==> src/rtl/memory_pkg.sv <==
// memory_pkg: shared sizes and types for the RAM hierarchy.
//   WORD_W      - data word width used by every RAM tier
//   RAM8_ADDR_W - address width of the eight-word tier
//   word_t      - one data word, reused by the larger RAM tiers
package memory_pkg;
    localparam int WORD_W      = 16;
    localparam int RAM8_ADDR_W = 3;

    typedef logic [WORD_W-1:0] word_t;
endpackage

==> src/rtl/register16.sv <==
// register16: WIDTH-bit register with load enable and asynchronous
// active-low clear.
//   CLK     - rising-edge clock
//   RESET_N - async clear, active-low
//   IN      - data captured when LOAD=1
//   LOAD    - load enable
//   OUT     - stored value
module register16
    import memory_pkg::*;
#(
    parameter int WIDTH = WORD_W
) (
    input  logic             CLK,
    input  logic             RESET_N,
    input  logic [WIDTH-1:0] IN,
    input  logic             LOAD,
    output logic [WIDTH-1:0] OUT
);
    always_ff @(posedge CLK or negedge RESET_N) begin
        if (!RESET_N)
            OUT <= '0;
        else if (LOAD)
            OUT <= IN;
    end
endmodule

==> src/rtl/ram8.sv <==
// ram8: eight-word RAM, combinational read, synchronous write,
// asynchronous active-low clear of every word.
//   OUT     - word[ADDRESS], combinational
//   ADDRESS - word select
//   IN      - write data
//   LOAD    - write enable, active-high
//   CLK     - write clock (rising edge)
//   RESET_N - async clear, active-low
// Port order is fixed: larger RAMs instantiate this block positionally.
module ram8
    import memory_pkg::*;
#(
    parameter int WIDTH  = WORD_W,
    parameter int ADDR_W = RAM8_ADDR_W
) (
    output logic [WIDTH-1:0]  OUT,
    input  logic [ADDR_W-1:0] ADDRESS,
    input  logic [WIDTH-1:0]  IN,
    input  logic              LOAD,
    input  logic              CLK,
    input  logic              RESET_N
);
    localparam int DEPTH = 2 ** ADDR_W;

    logic [DEPTH-1:0]            load_vec;
    logic [DEPTH-1:0][WIDTH-1:0] words;

    // One-hot load steering: at most one register sees LOAD per cycle.
    always_comb begin
        load_vec = '0;
        load_vec[ADDRESS] = LOAD;
    end

    for (genvar i = 0; i < DEPTH; i++) begin : g_word
        register16 #(.WIDTH(WIDTH)) u_reg (
            .CLK     (CLK),
            .RESET_N (RESET_N),
            .IN      (IN),
            .LOAD    (load_vec[i]),
            .OUT     (words[i])
        );
    end

    // Read mux; every ADDRESS value maps to a real word.
    assign OUT = words[ADDRESS];
endmodule

==> config.mk <==
export PLATFORM = ihp-sg13g2
export DESIGN_NAME = ram8
export DESIGN_NICKNAME = d
export VERILOG_FILES = /design/src/rtl/memory_pkg.sv /design/src/rtl/register16.sv /design/src/rtl/ram8.sv
export SDC_FILE = /design/constraint.sdc
export NUM_CORES = 1
export LEC_CHECK = 0
export BUFFER_PORTS_ARGS = -buffer_cell sg13g2_buf_2
export CORE_MARGIN = 24
export CORE_UTILIZATION = 43
export CTS_BUF_LIST = sg13g2_buf_8 sg13g2_buf_16
export DETAILED_ROUTE_END_ITERATION = 10
export PLACE_DENSITY = 0.6
export SLEW_MARGIN = 20
export SYNTH_ARGS = -nofsm -noshare
export SYNTH_HDL_FRONTEND = slang
export SYNTH_SLANG_ARGS = --single-unit
==> constraint.sdc <==
create_clock -name CLK -period 2.5 [get_ports CLK]
set_input_delay 0.5 -clock CLK [delete_from_list [all_inputs] [get_ports CLK]]
set_output_delay 0.5 -clock CLK [all_outputs]
set_load 0.02 [all_outputs]
==> results of run 1 <==
==> cells in the final DEF (no fill, tap or decap) <==
cell        n
a21oi_1     4
a22oi_1     8
buf_1      55
buf_16     16
buf_2      42
buf_4       2
buf_8      33
dfrbpq_1  128
inv_8       1
mux2_1    151
mux4_1     22
nand2_1     4
nand2_2     2
nand2b_1    6
nand2b_2    2
nor2_1     10
nor2b_1     3
nor3_1      2
o21ai_1     5
or2_1       5
or3_1       1
or4_1       1
==> power groups by stage <==
stage                     Combinational [mW]  Sequential, mW  Clock, mW
after CTS                              0.684            3.47       2.67
final                                  0.673            3.47       2.65
after detailed placement               0.678            3.49          0
after global routing                   0.733            3.50       2.78
after global placement                 0.672            3.48          0
after floorplan                        0.523            3.43          0
==> critical path: stages <==
cell      delay, ps
buf_2           110
buf_1           200
buf_1           220
nand2b_1        120
a21oi_1          60
or4_1           200
buf_2           110
==> kinds of logic after synthesis <==
kind of cell	after synthesis	synth area share, %
mux	173	32.5
flops	128	57.0
buf+inv	45	5.99
simple gates	36	2.95
compound gates	17	1.53
==> worst max-delay path by stage <==
stage,start,to,cells after the start
floorplan,ADDRESS[0],OUT[12],5
global placement,ADDRESS[0],OUT[15],7
detailed placement,ADDRESS[0],OUT[10],7
CTS,ADDRESS[0],OUT[10],7
global route,ADDRESS[0],OUT[10],7
finish,ADDRESS[0],OUT[10],7
==> per-layer routing <==
metal | global-route usage (%) | wire (um) | up-vias
Metal5 | 0 | 3 | -
Metal4 | 0 | 113 | 2
Metal2 | 14.1 | 9780 | 1667
Metal1 | - | - | 1777
Metal3 | 10.7 | 9250 | 27
==> metrics by stage <==
step	setup WS (ps)	hold WS, ps	area, sq um	std cells
after floorplan	843	297	11000	399
after global placement	503	308	11200	454
after detailed placement	477	308	11200	454
after CTS	476	317	12700	503
after global routing	389	323	12700	503
final	480	314	12700	503
==> cell type report <==
class / instances / area share (%)
multi-input combinational: 226 / 32.1
clock buffer: 49 / 11.9
timing repair buffer: 99 / 6.39
inverter: 1 / 0.143
sequential: 128 / 49.5
==> run_results.csv, run 1 <==
group,metric,value,unit
status,status,"finished, violations left",
status,violations,"fanout limit",
synth,syn_inst,399,
detailed_routing,vias,3473,
pwr,pwr-share-seq,51.1,%
floorplanning,pin_count,38,
final_layout,final_util,51.2,%
timing,fin_crit,2020,ps
final_layout,fin_nets,527,
timing,fmax,495,MHz
worst_setup_path,crit_arrival,1520,ps
worst_setup_path,required,2000,ps
pwr,p_switching,1.16,mW
final_layout,regArea,6270,sq um
hold_path,hold_path.class,"flop to flop",
detailed_routing,routed_wl,19.2,mm
clock_network,htreeDepth,5,
timing,drv_fanout,1,
pwr,p_leak,862,nW
hold_path,min_to,"g_word[4].u_reg.OUT[6]",
timing,slew_headroom,83.6,%
clock_network,cts_sinks,128,
timing,finalCritPeriodShare,80.8,%
global_routing,overflow,0,
detailed_routing,drtAntennaViolNets,0,
worst_setup_path,ff2ff_setup_slack,2060,ps
pwr,vdd_ir_drop_max,7.27,mV
timing,finalSetupTns,0,ps
placed_design,gp_congestion,0.463,
hold_path,hp-start,"g_word[4].u_reg.OUT[6]",
detailed_routing,vias_per_cell,6.90,
floorplanning,fp.dieH,208,um
timing,fin_skew,0,ps
synth,synth_ff_type,"dfrbpq_1",
placed_design,place.detailed.hpwl,13.4,mm
floorplanning,core_area,24800,sq um
clock_network,cts_resized,0,
floorplanning,start_util,44.4,%
clock_network,path_clk_slew,20,ps
synth,yosys.cell_types.count,22,
synth,synth.net_count,421,
clock_network,tritoncts,"built",
global_routing,grt_pass1_vias,4018,
clock_network,cts_buffers,49,
final_layout,multiInputGateArea,4070,sq um
final_layout,drive_gt1_share,19.5,%
synth,synth_warnings,1,
pwr,combPwrFrac,9.9,%
synth,synth_top_area_cell,"dfrbpq_1",
detailed_routing,wire_per_inst,38.1,um
pwr,p_per_area,536,nW/um^2
synth,yosys-top-cells-area,"dfrbpq_1 (57%), mux2_1 (25%), mux4_1 (7.6%), buf_8 (2.8%), buf_1 (1.2%)",
worst_setup_path,ff2ff_path_depth,1,
floorplanning,well_tap_count,0,
synth,avgSynthCellArea,27.6,sq um
pwr,swShare,17.1,%
synth,synth_common_cells,"mux2_1 (151), dfrbpq_1 (128), mux4_1 (22)",
pwr,clockPowerShare,39.0,%
clock_network,cts_root_buf,"buf_8",
worst_setup_path,endpoint_kind,"output port",
pwr,p_int,5.63,mW
global_routing,grt_pass1_wl,29.4,mm
synth,synth_seq_area_share,57.0,%
timing,rsz0062_at_grt,"no",
final_layout,top_register,"g_word.u_reg.OUT",
synth,yosysMostFrequentCell,"mux2_1",
hold_path,worstHoldPathCells,1,
global_routing,grt_max_degree,17,
global_routing,antenna_found_initial,0,
detailed_routing,first_pass_iters,4,
final_layout,synthToLayoutAreaGrowth,15.2,%
synth,ys_ff_latch,128,
final_layout,final.fill_count,1305,
pwr,finalPower,6.79,mW
final_layout,largest_register_ffs,128,
timing,hold_viol,0,
worst_setup_path,startpoint_type,"primary input",
clock_network,ctsHoldBuffers,0,
final_layout,antenna_cells,0,
floorplanning,die-area,43200,sq um
clock_network,clkLatencyLatePin,360,ps
synth,synth_top_area_share,57.0,%
worst_setup_path,cp_max_fo,8,
detailed_routing,drtIter0Drc,145,
placed_design,io_buffer_count,37,
final_layout,reg.largest.list,"g_word.u_reg.OUT (128)",
floorplanning,rows,41,
clock_network,cts_buffer_depth,3,
worst_setup_path,crit_type,"primary input to output port",
worst_setup_path,worstReg2RegEnd,"g_word[6].u_reg.OUT[5]",
timing,finalSetupViolCount,0,
floorplanning,die_w,208,um
global_routing,globalRouteTotalUtil,6.13,%
detailed_routing,drc,0,
timing,tightest_slew,411,ps
flow_run,drv_cap,0,
synth,netlist_area,11000,sq um
worst_setup_path,reg2reg_from,"g_word[6].u_reg.OUT[5]",
timing,drv_slew,0,
clock_network,cts_setup_buffers,0,
Power figures use the tool's default switching activity.
==> inputs of run 2 (changes only) <==
Settings changed: ABC_AREA set to 1, PLACE_DENSITY 0.6 to 0.62.
Clock period 2.5 ns to 1.7 ns, I/O delays scaled along.
==> run 2 against run 1 <==
Effect of this change:
- the flow still finishes with violations (fanout limit)
- first-iteration DRC count up 110%
- utilization grew 2.4 points
- clock-buffer cell count stayed put
- register-to-register slack worse by 820 ps
- design area up 4.7%
- critical path depth rose by 1
- global-route usage is 1.1 points higher
- sequential power increased by 43%
- critical endpoint is now OUT[7]
- largest cell class unchanged
- highest routed layer unchanged
==> run_results.csv, run 2 <==
group,metric,value,unit
synth,synth_common_cells,"nand2_1 (164), dfrbpq_1 (128), o21ai_1 (121)",
final_layout,largest_register_ffs,128,
placed_design,place.detailed.hpwl,16.4,mm
timing,finalSetupViolCount,0,
worst_setup_path,cp_max_fo,8,
global_routing,overflow,0,
worst_setup_path,ff2ff_path_depth,2,
final_layout,multiInputGateArea,4050,sq um
detailed_routing,wire_per_inst,26.4,um
floorplanning,pin_count,38,
synth,avgSynthCellArea,15.5,sq um
synth,synth_top_area_share,57.0,%
timing,whs,152,ps
pwr,clockPowerShare,40.1,%
worst_setup_path,endpoint_kind,"output port",
synth,netlist_area,11000,sq um
timing,drv_fanout,1,
synth,yosysMostFrequentCell,"nand2_1",
global_routing,grt_pass1_vias,5437,
clock_network,cts_root_buf,"buf_8",
worst_setup_path,reg2reg_from,"g_word[3].u_reg.OUT[14]",
timing,fin_ws,135,ps
final_layout,stdcell_area,13300,sq um
pwr,p_leak,805,nW
global_routing,grt_max_degree,17,
clock_network,ctsHoldBuffers,0,
pwr,pwr-share-seq,51.3,%
clock_network,clkLatencyLatePin,360,ps
worst_setup_path,required,1360,ps
pwr,p_per_area,729,nW/um^2
clock_network,cts_setup_buffers,0,
clock_network,cts_buffer_depth,3,
detailed_routing,drtAntennaViolNets,0,
final_layout,regArea,6270,sq um
final_layout,synthToLayoutAreaGrowth,20.6,%
synth,syn_inst,711,
global_routing,antenna_found_initial,0,
flow_run,drv_cap,0,
detailed_routing,drtIter0Drc,301,
clock_network,htreeDepth,5,
pwr,combPwrFrac,8.6,%
detailed_routing,wl_metal2,11.5,mm
timing,finalCritPeriodShare,92.0,%
synth,yosys.cell_types.count,17,
hold_path,hp-start,"IN[11]",
timing,tightest_slew,281,ps
final_layout,drive_gt1_share,13.6,%
timing,hold_viol,0,
timing,fin_crit,1560,ps
detailed_routing,metal3_length,10.1,mm
clock_network,path_clk_slew,20,ps
hold_path,hold_path.class,"primary input to flop",
final_layout,reg.largest.list,"g_word.u_reg.OUT (128)",
hold_path,worstHoldPathCells,3,
floorplanning,start_util,44.4,%
worst_setup_path,slowest_delay,200,ps
timing,drv_slew,0,
detailed_routing,vias_per_cell,6.24,
global_routing,globalRouteTotalUtil,7.24,%
timing,rsz0062_at_grt,"no",
clock_network,cts_sinks,128,
final_layout,final.fill_count,1387,
detailed_routing,first_pass_iters,4,
floorplanning,core_area,24800,sq um
synth,synth_warnings,1,
pwr,vdd_ir_drop_max,19.4,mV
placed_design,pre_cts_slack,123,ps
worst_setup_path,worstReg2RegEnd,"g_word[3].u_reg.OUT[14]",
timing,finalSetupTns,0,ps
worst_setup_path,crit_arrival,1220,ps
synth,ys_ff_latch,128,
floorplanning,well_tap_count,0,
timing,fin_skew,0,ps
hold_path,min_to,"g_word[5].u_reg.OUT[11]",
floorplanning,rows,41,
worst_setup_path,slowest_stage,"buf_1",
floorplanning,fp.dieH,208,um
placed_design,postPlaceCellArea,11800,sq um
final_layout,final_cell_mix,"nand2_1 (164), dfrbpq_1 (128), o21ai_1 (121)",
worst_setup_path,worstPathCellList,"buf_2 -> buf_1 -> buf_1 -> nand3_1 -> nand3_1 -> nor2_1 -> nor2_1 -> buf_2",
placed_design,io_buffer_count,37,
pwr,p_switching,1.77,mW
status,violations,"fanout limit",
pwr,finalPower,9.68,mW
worst_setup_path,crit_type,"primary input to output port",
detailed_routing,routed_wl,22.5,mm
floorplanning,die_w,208,um
final_layout,top_register,"g_word.u_reg.OUT",
final_layout,final_common_cell,"nand2_1",
synth,synth_top_area_cell,"dfrbpq_1",
final_layout,antenna_cells,0,
timing,slew_headroom,88.8,%
worst_setup_path,startpoint_type,"primary input",
placed_design,gp_congestion,0.469,
synth,synth_seq_area_share,57.0,%
detailed_routing,dr_wl_metal4,770,um
pwr,swShare,18.3,%
synth,synth.net_count,733,
timing,fmax,639,MHz
worst_setup_path,ff2ff_setup_slack,1240,ps
synth,yosys-top-cells-area,"dfrbpq_1 (57%), nand2_1 (11%), o21ai_1 (10%), nand3_1 (5.3%), nor2_1 (4.1%)",
detailed_routing,drc,0,
final_layout,fin_nets,875,
clock_network,cts_buffers,49,
floorplanning,die-area,43300,sq um
status,status,"finished, violations left",
clock_network,tritoncts,"built",
synth,synth_ff_type,"dfrbpq_1",
global_routing,grt_pass1_wl,36.0,mm
pwr,p_int,7.91,mW
detailed_routing,vias,5310,
clock_network,cts_resized,0,
==> run 2: layer usage <==
metal / share of wire, % / GRT usage [%]
Metal2: 51 / 17.8
Metal3: 45 / 11.8
Metal4: 3.4 / 0
Metal5: 0.34 / 0
==> run 2: worst max-delay path: cells and delay by family <==
kind                   cells  cell delay [ps]
buffers and inverters      4              560
and+or+nand+nor            4              330
==> run 2: worst max-delay path by stage <==
stage	start	endpoint	slack, ps	cells after the start
2_1_floorplan	ADDRESS[2]	OUT[2]	370	7
3_3_place_gp	ADDRESS[2]	OUT[7]	130	8
3_5_place_dp	ADDRESS[2]	OUT[7]	120	8
4_1_cts	ADDRESS[2]	OUT[7]	120	8
5_1_grt	ADDRESS[2]	OUT[7]	20	8
6_report	ADDRESS[2]	OUT[7]	140	8
==> run 2: area by class of cell <==
type | count | area share, %
multi-input cells | 490 | 30.5
clock buffers | 49 | 11.3
repair buffers | 136 | 8.86
flip-flops and latches | 128 | 47.3
inverters | 48 | 2.00
==> run 2: power by group through the flow <==
| stage | sequential [mW] | clock [mW] | combinational (mW) |
|---|---|---|---|
| after floorplan | 4.93 | 0 | 0.546 |
| after global placement | 4.98 | 0 | 0.807 |
| after detailed placement | 4.99 | 0 | 0.829 |
| after CTS | 4.96 | 3.92 | 0.837 |
| after global routing | 5.00 | 4.09 | 0.943 |
| final | 4.96 | 3.88 | 0.830 |
==> run 2: logic make-up after synthesis <==
| kind of cell | share of synthesized area (%) |
|---|---|
| compound gates | 13.1 |
| buf+inv | 6.20 |
| flops | 57.0 |
| simple gates | 23.7 |
==> run 2: stage by stage <==
step           util [%]  cells
3_3_place_gp       47.5    802
3_5_place_dp       47.5    802
4_1_cts            53.6    851
5_1_grt            53.6    851
2_1_floorplan         -    711
6_report           53.6    851
